===== src/rtl/mem_wb_stage_hs.sv =====
// MEM/WB pipeline stage with valid/ready handshake, optional skid entry,
// flush, write-back select and forwarding taps for the hazard unit.
module mem_wb_stage_hs #(
  parameter int DATA_W       = 32,
  parameter int REG_W        = 5,
  parameter int SKID         = 1,
  parameter int ZERO_PROTECT = 1
) (
  input  logic              clk,
  input  logic              rst,
  input  logic              i_valid,
  output logic              o_ready,
  input  logic              i_flush,
  input  logic              i_reg_write,
  input  logic              i_mem_to_reg,
  input  logic [DATA_W-1:0] i_mem_data,
  input  logic [DATA_W-1:0] i_alu_data,
  input  logic [REG_W-1:0]  i_rd,
  output logic              o_valid,
  input  logic              i_ready,
  output logic              o_reg_write,
  output logic [DATA_W-1:0] o_wb_data,
  output logic [REG_W-1:0]  o_rd,
  output logic              o_fwd_en,
  output logic [REG_W-1:0]  o_fwd_rd,
  output logic [DATA_W-1:0] o_fwd_data,
  output logic [1:0]        o_occupancy
);

  logic              h_v, h_rw, s_v, s_rw, rdy_q;
  logic [DATA_W-1:0] h_wb, s_wb;
  logic [REG_W-1:0]  h_rd, s_rd;

  logic              h_v_n, h_rw_n, s_v_n, s_rw_n, rdy_n;
  logic [DATA_W-1:0] h_wb_n, s_wb_n;
  logic [REG_W-1:0]  h_rd_n, s_rd_n;

  logic              accept, drain, cap_rw, zp;
  logic [DATA_W-1:0] cap_wb;

  assign o_ready = (SKID != 0) ? rdy_q : (~h_v | i_ready);
  assign accept  = i_valid & o_ready;
  assign drain   = h_v & i_ready;

  // Write-back select and r0 suppression happen once, at capture.
  assign zp     = (ZERO_PROTECT != 0) && (i_rd == '0);
  assign cap_wb = i_mem_to_reg ? i_mem_data : i_alu_data;
  assign cap_rw = i_reg_write & ~zp;

  always_comb begin
    h_v_n  = h_v;
    h_rw_n = h_rw;
    h_wb_n = h_wb;
    h_rd_n = h_rd;
    s_v_n  = s_v;
    s_rw_n = s_rw;
    s_wb_n = s_wb;
    s_rd_n = s_rd;
    if (i_flush) begin
      h_v_n = 1'b0;
      s_v_n = 1'b0;
    end else if (SKID != 0) begin
      if (drain && s_v) begin
        h_rw_n = s_rw;
        h_wb_n = s_wb;
        h_rd_n = s_rd;
        s_v_n  = 1'b0;
      end else if (accept && (drain || !h_v)) begin
        h_v_n  = 1'b1;
        h_rw_n = cap_rw;
        h_wb_n = cap_wb;
        h_rd_n = i_rd;
      end else if (accept) begin
        s_v_n  = 1'b1;
        s_rw_n = cap_rw;
        s_wb_n = cap_wb;
        s_rd_n = i_rd;
      end else if (drain) begin
        h_v_n = 1'b0;
      end
    end else begin
      if (accept) begin
        h_v_n  = 1'b1;
        h_rw_n = cap_rw;
        h_wb_n = cap_wb;
        h_rd_n = i_rd;
      end else if (drain) begin
        h_v_n = 1'b0;
      end
    end
    rdy_n = ~s_v_n;
  end

  always_ff @(posedge clk) begin
    if (rst) begin
      h_v   <= 1'b0;
      h_rw  <= 1'b0;
      h_wb  <= '0;
      h_rd  <= '0;
      s_v   <= 1'b0;
      s_rw  <= 1'b0;
      s_wb  <= '0;
      s_rd  <= '0;
      rdy_q <= 1'b1;
    end else begin
      h_v   <= h_v_n;
      h_rw  <= h_rw_n;
      h_wb  <= h_wb_n;
      h_rd  <= h_rd_n;
      s_v   <= s_v_n;
      s_rw  <= s_rw_n;
      s_wb  <= s_wb_n;
      s_rd  <= s_rd_n;
      rdy_q <= rdy_n;
    end
  end

  assign o_valid     = h_v;
  assign o_reg_write = h_v & h_rw;
  assign o_wb_data   = h_wb;
  assign o_rd        = h_rd;
  assign o_fwd_en    = h_v & h_rw;
  assign o_fwd_rd    = h_rd;
  assign o_fwd_data  = h_wb;
  assign o_occupancy = {1'b0, h_v} + {1'b0, s_v};

endmodule


===== config.mk =====
export PLATFORM = ihp-sg13g2
export DESIGN_NAME = mem_wb_stage_hs
export DESIGN_NICKNAME = d
export VERILOG_FILES = /design/src/rtl/mem_wb_stage_hs.sv
export SDC_FILE = /design/constraint.sdc
export NUM_CORES = 1
export LEC_CHECK = 0
export ABC_AREA = 1
export BUFFER_PORTS_ARGS = -buffer_cell sg13g2_buf_4
export CORE_MARGIN = 20
export CORE_UTILIZATION = 30
export DETAILED_ROUTE_END_ITERATION = 7
export PLACE_DENSITY_LB_ADDON = 0.1
export SYNTH_ARGS = -nofsm -noshare
export SYNTH_HDL_FRONTEND = slang
export SYNTH_SLANG_ARGS = --single-unit

===== constraint.sdc =====
create_clock -name clk -period 0.9 [get_ports clk]
set_input_delay 0.18 -clock clk [delete_from_list [all_inputs] [get_ports clk]]
set_output_delay 0.18 -clock clk [all_outputs]
set_load 0.02 [all_outputs]

==> flow_summary_export.csv, run 1 <==
group,metric,value,unit
finish,nFillCells,1716,
clocking,numCtsBuffers,17,
run_status,status,"finished with violations",
pwr,p_total,10.5,mW
critical_path,r2r-start,"o_valid$_SDFFE_PP0P_",
critical_path,path_max_fanout,5,
flow_run,max_cap_viol_count,0,
pwr,p_per_area,749,mW/mm2
die,rows,44,
yosys,synth_seq_cells,79,
die,die_y,211,um
detailed_routing,drc_errors,0,
clocking,cts_max_level,4,
clocking,clkTransAtPathRegs,0.03,ns
global_routing,grt_max_degree,17,
die,dieArea,0.0447,mm2
global_routing,antenna_found_initial,0,
detailed_routing,vias,4511,
die,io_pins,156,
pwr,p_int,8.50,mW
finish,antenna_cells,0,
detailed_routing,totalWireLength,21900,um
detailed_routing,drtAntennaViolNets,0,
detailed_routing,wire_per_inst,23.5,um
timing,post-route-period-util,120,%
timing,timing.fmax,927,MHz
critical_path,cp-start-kind,"flip-flop",
detailed_routing,vias_per_cell,4.83,
timing,drv_fanout,1,
clocking,cts_tree,"done",
detailed_routing,drt_iter0_markers,157,
min_path,min_from,"rst",
pwr,ir_drop,21.0,mV
global_routing,grt-ovfl-total,0,
global_routing,grt_use_total,6.75,%
placed_design,io_buffers,155,
timing,timing.final.ws_setup,-0.179,ns
placed_design,dp_cells,885,
timing,period_needed,1.08,ns
yosys,seq_area_frac_synth,44.0,%
critical_path,critical_path.startpoint,"o_valid$_SDFFE_PP0P_",
die,taps,0,
yosys,ys_warn_count,1,
timing,hold_violations,0,
timing,slew_violations,0,
yosys,syn_avg_cell_area,14.0,um2
pwr,seqPwrFrac,47.6,%
placed_design,gp_congestion,0.552,
clocking,cts_root_buffer,"buf_8",
detailed_routing,first_pass_iters,4,
run_status,violations,"max-fanout violations, negative setup slack",
die,dieWidth,211,um
pwr,clkPwrFrac,38.9,%
die,core-area,0.0284,mm2
placed_design,hpwl,17400,um
pwr,p_leak,1010,nW
finish,finalNonFillerCells,933,
clocking,hold_buffers,0,
placed_design,post-place-ws,-0.117,ns
critical_path,crit_path_end_kind,"primary output",
pwr,power_switching,1.99,mW
finish,syn2layout_area_growth,59.2,%
yosys,synth_cell_types,23,
die,start_util,31.0,%
finish,layout-drive-gt1-share,44.4,%
critical_path,critical_path_arrival,0.90,ns
finish,layout.nets,996,
global_routing,grt_pass1_wl,34300,um
min_path,hp-class,"input pin to flip-flop",
clocking,cts_max_path_buffers,2,
clocking,clock-sinks,79,
critical_path,cp.required,0.72,ns
timing,setup_viol,77,
critical_path,critPathKind,"flip-flop to primary output",
pwr,swShare,19.0,%
timing,finClkSkew,0.00403,ns
pwr,combPwrFrac,13.5,%
timing,finalSetupTns,-7.12,ns
timing,tightest_slew,0.271,ns
global_routing,grt_pass1_vias,4987,
timing,rsz0062_at_grt,"true",
timing,relSlewSlack,89.2,%
clocking,clkLatencyLatePin,0.30,ns
yosys,synthesis.instances,628,
yosys,syn_area,0.00881,mm2
-- cell type report --
type / count / area (um2) / area share [%]
Clock buffer: 31 / 851 / 6.07
Tie cell: 79 / 573 / 4.09
Timing Repair Buffer: 278 / 4300 / 30.6
Sequential cell: 79 / 3880 / 27.7
Multi-Input combinational cell: 457 / 4350 / 31.0
Clock inverter: 1 / 5.44 / 0.0388
Inverter: 8 / 63.5 / 0.453
-- worst paths after layout --
path | to | depth (start not counted) | slack [ns]
max | o_occupancy[0] | 3 | -0.18
max reg2reg | h_rw$_SDFFE_PP0P_ | 10 | -0.16
min | s_rd[3]$_SDFFE_PP0P_ | 2 | 0.06
min reg2reg | o_fwd_data[2]$_SDFFE_PP0P_ | 2 | 0.30
-- synthesized netlist by cell type --
cell type,number,area [um2]
buf_2,16,145
tiehi,1,7.26
inv_1,5,27.2
nand2b_1,1,9.07
dfrbpq_1,79,3870
inv_2,1,7.26
nand2_2,4,43.5
nor2_2,21,229
nand3b_1,1,12.7
buf_8,15,354
buf_4,10,145
nor3_2,38,621
xor2_1,1,14.5
nor2b_1,1,9.07
o21ai_1,1,9.07
inv_4,2,21.8
nor3_1,39,354
a21oi_1,40,363
nor2b_2,1,12.7
nand3_1,2,18.1
buf_1,42,305
nor2_1,96,697
nand2_1,211,1530
-- per-layer routing --
metal   part of all wire, %  GRT usage, %  wire length (um)
Metal5                    0             0                 0
Metal2                   58          17.5             12700
Metal4                 0.83        0.0495               181
Metal3                   41          10.3              9090
-- layout by cell type, fill, tap and decap left out, types with 2 or more instances in the layout --
cell type,synthesis,routed
buf_2,16,10
a21oi_2,0,9
dfrbpq_2,0,4
buf_8,15,46
tiehi,1,79
nor3_2,38,55
nor2_2,21,50
a21oi_1,40,31
nand2_1,211,169
nor2_1,96,67
inv_1,5,4
dfrbpq_1,79,75
buf_1,42,65
nor3_1,39,22
inv_2,1,2
buf_4,10,163
inv_4,2,3
buf_16,0,25
nand3_1,2,2
nand2_2,4,46
-- kinds of logic after synthesis --
kind of cell    after synthesis  synth area share [%]
compound gates               41                  4.22
xor+xnor                      1                 0.165
buf+inv                      91                  11.4
flops                        79                  44.0
other cells                   1                0.0824
simple gates                415                  40.2
-- state kept, by name, indices dropped and copies added, names as in the netlist --
name	count
s_rw	1
h_rw	1
o_valid	1
s_wb	32
o_ready	1
s_v	1
o_fwd_rd	5
o_fwd_data	32
s_rd	5
-- critical path, stage by stage (launching register included) --
cell,delay [ns]
dfrbpq_2,0.20
buf_1,0.08
xor2_1,0.17
buf_4,0.15
-- repair_timing --
item                       in CTS  in global routing
setup endpoints to repair      67                 88
setup buffers                  13                  5
gates resized for setup       112                 42
pin swaps                      38                 17
-- per-stage QoR --
step                area [um2]  utilization [%]  hold slack [ns]
global route             14000             49.3           0.0306
global placement         12200             42.8            0.297
detailed placement       12200             42.8            0.299
floorplan                 9370                -            0.239
CTS                      13800             48.5           0.0376
finish                   14000             49.3           0.0570
-- power by group through the flow --
stage                     clock network [mW]  registers [mW]  logic (mW)
after global placement                     0            5.03        1.26
final                                   4.08            5.00        1.42
after global routing                    4.28            5.01        1.55
after detailed placement                   0            5.04        1.27
after CTS                               4.15            5.00        1.41
after floorplan                            0            5.07       0.572
Power figures use the tool's default switching activity.
==> run 2, diff against run 1 <==
--- a/config.mk
+++ b/config.mk
@@ -11,6 +11,7 @@
 export CORE_UTILIZATION = 30
 export DETAILED_ROUTE_END_ITERATION = 7
 export PLACE_DENSITY_LB_ADDON = 0.1
+export SETUP_SLACK_MARGIN = 0.05
 export SYNTH_ARGS = -nofsm -noshare
 export SYNTH_HDL_FRONTEND = slang
 export SYNTH_SLANG_ARGS = --single-unit
==> run 2 against run 1 <==
Against the previous run:
- the flow still finishes with violations (max-fanout violations, negative setup slack)
- utilization down 1.0 points
- worst setup slack better by 0.024 ns
- worst hold slack better by 0.0060 ns
- total power down 0.64%
- routed wire length up 1.8%
- die area unchanged
- via count up 1.8%
- cell count down 0.32%
- largest cell class unchanged
==> flow_summary_export.csv, run 2 (synthesis gave the netlist of run 1 again) <==
group,metric,value,unit
run_status,status,"finished with violations",
detailed_routing,drc_errors,0,
critical_path,cp.required,0.72,ns
critical_path,cp.depth,3,
pwr,p_per_area,760,mW/mm2
critical_path,critical_path_arrival,0.87,ns
finish,finalNonFillerCells,930,
critical_path,cpMaxStageDelayCell,"dfrbpq_2",
timing,setup_viol,81,
pwr,clkPwrFrac,39.0,%
critical_path,r2r.worst_path.cells,9,
detailed_routing,wire_per_inst,24.0,um
die,core-area,0.0284,mm2
clocking,clkTransAtPathRegs,0.03,ns
critical_path,r2r_slack,-0.12,ns
global_routing,grt_use_total,6.75,%
flow_run,max_cap_viol_count,0,
timing,relSlewSlack,92.9,%
detailed_routing,vias,4592,
die,start_util,31.0,%
critical_path,r2r-start,"o_valid$_SDFFE_PP0P_",
die,taps,0,
finish,utilization,48.3,%
global_routing,antenna_found_initial,0,
detailed_routing,top_layer,"Metal5",
timing,period_needed,1.05,ns
critical_path,critPathTopFamily,"buffers and inverters",
finish,syn2layout_area_growth,55.8,%
placed_design,dp_cells,881,
detailed_routing,first_pass_iters,4,
detailed_routing,totalWireLength,22300,um
finish,layout.cells.most_common,"nand2_1",
clocking,numCtsBuffers,17,
pwr,combPwrFrac,12.9,%
die,die_y,211,um
clocking,cts_root_buffer,"buf_8",
finish,layout.nets,993,
placed_design,io_buffers,155,
clocking,clkLatencyLatePin,0.30,ns
global_routing,grt-ovfl-total,0,
detailed_routing,wl_metal2,12700,um
critical_path,path_cells,"buf_2 > xor2_1 > buf_4",
pwr,power_switching,1.96,mW
clocking,cts_max_path_buffers,2,
timing,hold_violations,0,
detailed_routing,vias_per_cell,4.94,
timing,post-route-period-util,117,%
global_routing,grt_max_degree,17,
critical_path,critical_path.startpoint,"s_v$_SDFF_PP0_",
pwr,ir_drop,34.2,mV
clocking,cts_tree,"done",
pwr,seqPwrFrac,48.2,%
critical_path,crit_path_end_kind,"primary output",
critical_path,critPathKind,"flip-flop to primary output",
pwr,swShare,18.8,%
timing,finClkSkew,0.00415,ns
placed_design,hpwl,18100,um
critical_path,cp-endpoint,"o_occupancy[0]",
pwr,p_int,8.47,mW
detailed_routing,metal4RoutedLength,208,um
die,dieWidth,211,um
critical_path,r2r_end,"s_wb[17]$_SDFFE_PP0P_",
timing,drv_fanout,1,
critical_path,path_max_fanout,4,
pwr,p_leak,1030,nW
run_status,violations,"max-fanout violations, negative setup slack",
timing,tightest_slew,0.178,ns
pwr,p_total,10.4,mW
clocking,cts_max_level,4,
detailed_routing,drt_iter0_markers,132,
clocking,hold_buffers,0,
critical_path,slowest_delay,0.20,ns
timing,slew_violations,0,
global_routing,grt_pass1_wl,34100,um
detailed_routing,wl_metal3,9440,um
finish,final_cell_mix,"nand2_1 (176), buf_4 (164), tiehi (79)",
die,rows,44,
clocking,clock-sinks,79,
critical_path,cp-start-kind,"flip-flop",
finish,nFillCells,1710,
critical_path,path_buf_inv,2,
timing,holdWs,0.0630,ns
min_path,hp-class,"input pin to flip-flop",
finish,layout-drive-gt1-share,45.4,%
finish,antenna_cells,0,
min_path,min_from,"i_reg_write",
timing,rsz0062_at_grt,"true",
placed_design,gp_congestion,0.546,
die,dieArea,0.0447,mm2
global_routing,grt_pass1_vias,4968,
die,io_pins,156,
timing,timing.fmax,948,MHz
timing,timing.final.ws_setup,-0.155,ns
detailed_routing,drtAntennaViolNets,0,
-- run 2: changes by cell type in the layout (fill, tap and decap cells not counted), sizes merged --
cell | before | now
buf | 309 | 306
-- run 2: tightest hold or removal path, delay by kind of cell --
| kind | cells | cell delay [ns] |
|---|---|---|
| buffers and inverters | 1 | 0.06 |
| AOI/OAI and AO/OA | 1 | 0.05 |
| and+or+nand+nor | 1 | 0.04 |
-- run 2: power groups by stage --
| stage | Clock [mW] | Sequential [mW] | Combinational [mW] |
|---|---|---|---|
| floorplan | 0 | 5.07 | 0.572 |
| global placement | 0 | 5.03 | 1.24 |
| detailed placement | 0 | 5.04 | 1.24 |
| CTS | 4.13 | 5.01 | 1.33 |
| global route | 4.27 | 5.04 | 1.46 |
| finish | 4.06 | 5.02 | 1.34 |
-- run 2: worst min-delay path by stage --
stage,end,cells after the start
detailed placement,s_wb[4]$_SDFFE_PP0P_,2
global route,h_rw$_SDFFE_PP0P_,3
CTS,h_rw$_SDFFE_PP0P_,3
floorplan,o_valid$_SDFFE_PP0P_,1
finish,h_rw$_SDFFE_PP0P_,3
global placement,s_wb[5]$_SDFFE_PP0P_,2
-- run 2: per-stage QoR --
stage,setup TNS (ns),area [um2],setup WS [ns]
after floorplan,0,9370,0.0416
after global placement,-3.83,12000,-0.0937
after detailed placement,-4.86,12000,-0.103
after CTS,-6.26,13500,-0.166
after global routing,-11.75,13700,-0.187
final,-6.88,13700,-0.155
-- run 2: repair_timing --
action,CTS,global route
hold endpoints to repair,0,0
endpoints found under the setup margin,97,123
resized for setup,110,47
pin swaps,19,9
setup buffers,12,5
-- run 2: cell type report --
type	count	area, um2	area share [%]
multi-input cells	457	4230	30.8
clock buffers	31	851	6.20
repair buffers	275	4070	29.7
clock inverters	1	5.44	0.0397
tie cells	79	573	4.18
flip-flops and latches	79	3930	28.6
inverters	8	67.1	0.489
-- run 2: metal layers --
metal	GRT usage (%)	vias up
Metal5	0	-
Metal1	-	2522
Metal4	0.0297	2
Metal2	17.1	2015
Metal3	10.6	53
==> run 3, diff against run 2 <==
--- a/config.mk
+++ b/config.mk
@@ -7,6 +7,7 @@
 export LEC_CHECK = 0
 export ABC_AREA = 1
 export BUFFER_PORTS_ARGS = -buffer_cell sg13g2_buf_4
+export CORE_ASPECT_RATIO = 0.75
 export CORE_MARGIN = 20
 export CORE_UTILIZATION = 30
 export DETAILED_ROUTE_END_ITERATION = 7
==> run 3 against run 2 <==
Against the previous run:
- cell area grew 9.7%
- the run still ends with max-fanout violations, negative setup slack unresolved
- die area is 0.32% higher
- critical path depth unchanged
- routed wire length increased by 3.9%
- worst setup slack improved by 0.0087 ns
- total power rose by 1.6%
- first-iteration DRC count rose by 44%
- largest power group unchanged
==> flow_summary_export.csv, run 3 (synthesis gave the netlist of run 1 again) <==
group,metric,value,unit
run_status,status,"finished with violations",
run_status,violations,"max-fanout violations, negative setup slack",
critical_path,crit_path_end_kind,"primary output",
critical_path,r2r_end,"o_fwd_data[13]$_SDFFE_PP0P_",
placed_design,io_buffers,155,
placed_design,hpwl,18200,um
timing,hold_violations,0,
timing,drv_fanout,1,
die,taps,0,
clocking,cts_root_buffer,"buf_8",
detailed_routing,drt_iter0_markers,190,
global_routing,grt_pass1_vias,5175,
die,rows,38,
detailed_routing,vias,4597,
critical_path,r2r.worst_path.cells,9,
global_routing,grt_use_total,6.97,%
global_routing,grt_max_degree,17,
finish,layout-drive-gt1-share,60.8,%
placed_design,gp_congestion,0.563,
clocking,hold_buffers,0,
global_routing,grt_pass1_wl,36100,um
pwr,p_leak,981,nW
critical_path,cp.required,0.72,ns
global_routing,antenna_found_initial,0,
timing,finalSetupTns,-3.55,ns
min_path,min_from,"i_reg_write",
detailed_routing,vias_per_cell,4.91,
timing,rsz0062_at_grt,"true",
die,dieArea,0.0448,mm2
clocking,cts_max_level,4,
flow_run,max_cap_viol_count,0,
die,dieWidth,238,um
finish,syn2layout_area_growth,71.0,%
timing,timing.final.ws_setup,-0.146,ns
clocking,clkTransAtPathRegs,0.03,ns
finish,nFillCells,1587,
clocking,clkLatencyLatePin,0.30,ns
global_routing,grt-ovfl-total,0,
timing,slew_violations,0,
timing,tightest_slew,0.234,ns
detailed_routing,wire_per_inst,24.8,um
timing,finClkSkew,0.00445,ns
detailed_routing,totalWireLength,23200,um
timing,post-route-period-util,116,%
timing,timing.fmax,956,MHz
die,die_y,188,um
die,start_util,31.1,%
timing,relSlewSlack,90.6,%
min_path,holdPathStages,3,
detailed_routing,drc_errors,0,
clocking,cts_tree,"done",
clocking,clock-sinks,79,
finish,utilization,53.1,%
clocking,numCtsBuffers,17,
timing,period_needed,1.05,ns
critical_path,critPathKind,"flip-flop to primary output",
detailed_routing,first_pass_iters,4,
finish,layout.nets,999,
critical_path,r2r-start,"o_valid$_SDFFE_PP0P_",
min_path,hp-class,"input pin to flip-flop",
critical_path,cp-start-kind,"flip-flop",
critical_path,critical_path_arrival,0.87,ns
clocking,cts_max_path_buffers,2,
critical_path,r2r_slack,-0.10,ns
pwr,p_per_area,704,mW/mm2
pwr,ir_drop,13.9,mV
die,io_pins,156,
min_path,min_delay_worst_endpoint,"s_rw$_SDFFE_PP0P_",
die,core-area,0.0283,mm2
timing,setup_viol,50,
detailed_routing,drtAntennaViolNets,0,
pwr,p_total,10.6,mW
finish,layout.cells.most_common,"buf_4",
critical_path,path_max_fanout,4,
finish,antenna_cells,0,
finish,final_cell_mix,"buf_4 (160), nand2_1 (121), nor2_2 (111)",
placed_design,post-place-ws,-0.130,ns
## run 3: changes by cell type in the layout (fill, tap and decap cells not counted), moves of 10 or more
cell	change
nor3_2	+18
buf_16	+18
nor2_1	-66
nand2_1	-55
buf_2	-10
nor3_1	-18
nand2_2	+55
nor2_2	+66
## run 3: area by class of cell
cell class                      instances  area (um2)  area share, %
Sequential cell                        79        3920           26.0
Clock inverter                          1        5.44         0.0361
Clock buffer                           31         851           5.65
Multi-Input combinational cell        457        4820           32.0
Inverter                                8        87.1          0.578
Timing Repair Buffer                  281        4800           31.9
Tie cell                               79         573           3.81
## run 3: how the worst max path moves through the flow
stage	start	to	depth (start not counted)	slack, ns
6_report	o_valid$_SDFFE_PP0P_	o_occupancy[0]	3	-0.15
3_3_place_gp	i_valid	o_fwd_data[23]$_SDFFE_PP0P_	8	-0.11
3_5_place_dp	i_ready	o_fwd_rd[2]$_SDFFE_PP0P_	7	-0.13
2_1_floorplan	o_valid$_SDFFE_PP0P_	o_fwd_data[10]$_SDFFE_PP0P_	8	0.04
4_1_cts	o_valid$_SDFFE_PP0P_	o_occupancy[0]	3	-0.15
5_1_grt	o_valid$_SDFFE_PP0P_	o_occupancy[0]	3	-0.22
## run 3: timing repair
item                                   4_1_cts  5_1_grt
gates resized for setup                    270       71
setup buffers                               18        5
endpoints found under the hold margin        0        0
pin swaps                                   67       42
setup endpoints to repair                   88      135
## run 3: through the flow
step           cell area, um2  instances  hold slack, ns
5_1_grt                 15100        936          0.0610
4_1_cts                 14700        935          0.0590
3_5_place_dp            12000        885           0.298
3_3_place_gp            12000        885           0.295
2_1_floorplan            9370        706           0.239
6_report                15100        936          0.0790
## run 3: per-layer routing
layer | track usage (%) | routed length [um] | up-vias
Metal5 | 0 | 0 | -
Metal4 | 0 | 165 | 0
Metal3 | 11.2 | 10200 | 32
Metal2 | 17.3 | 12900 | 2021
Metal1 | - | - | 2544
## run 3: where the power goes
part           internal (mW)  switching [mW]
Combinational          0.763           0.715
Clock                   2.84            1.26
Sequential              4.94          0.0813
## run 3: critical path: stages, from the launching register on
cell and delay [ns]:
dfrbpq_2 0.22, buf_8 0.09, xor2_1 0.12, buf_4 0.13
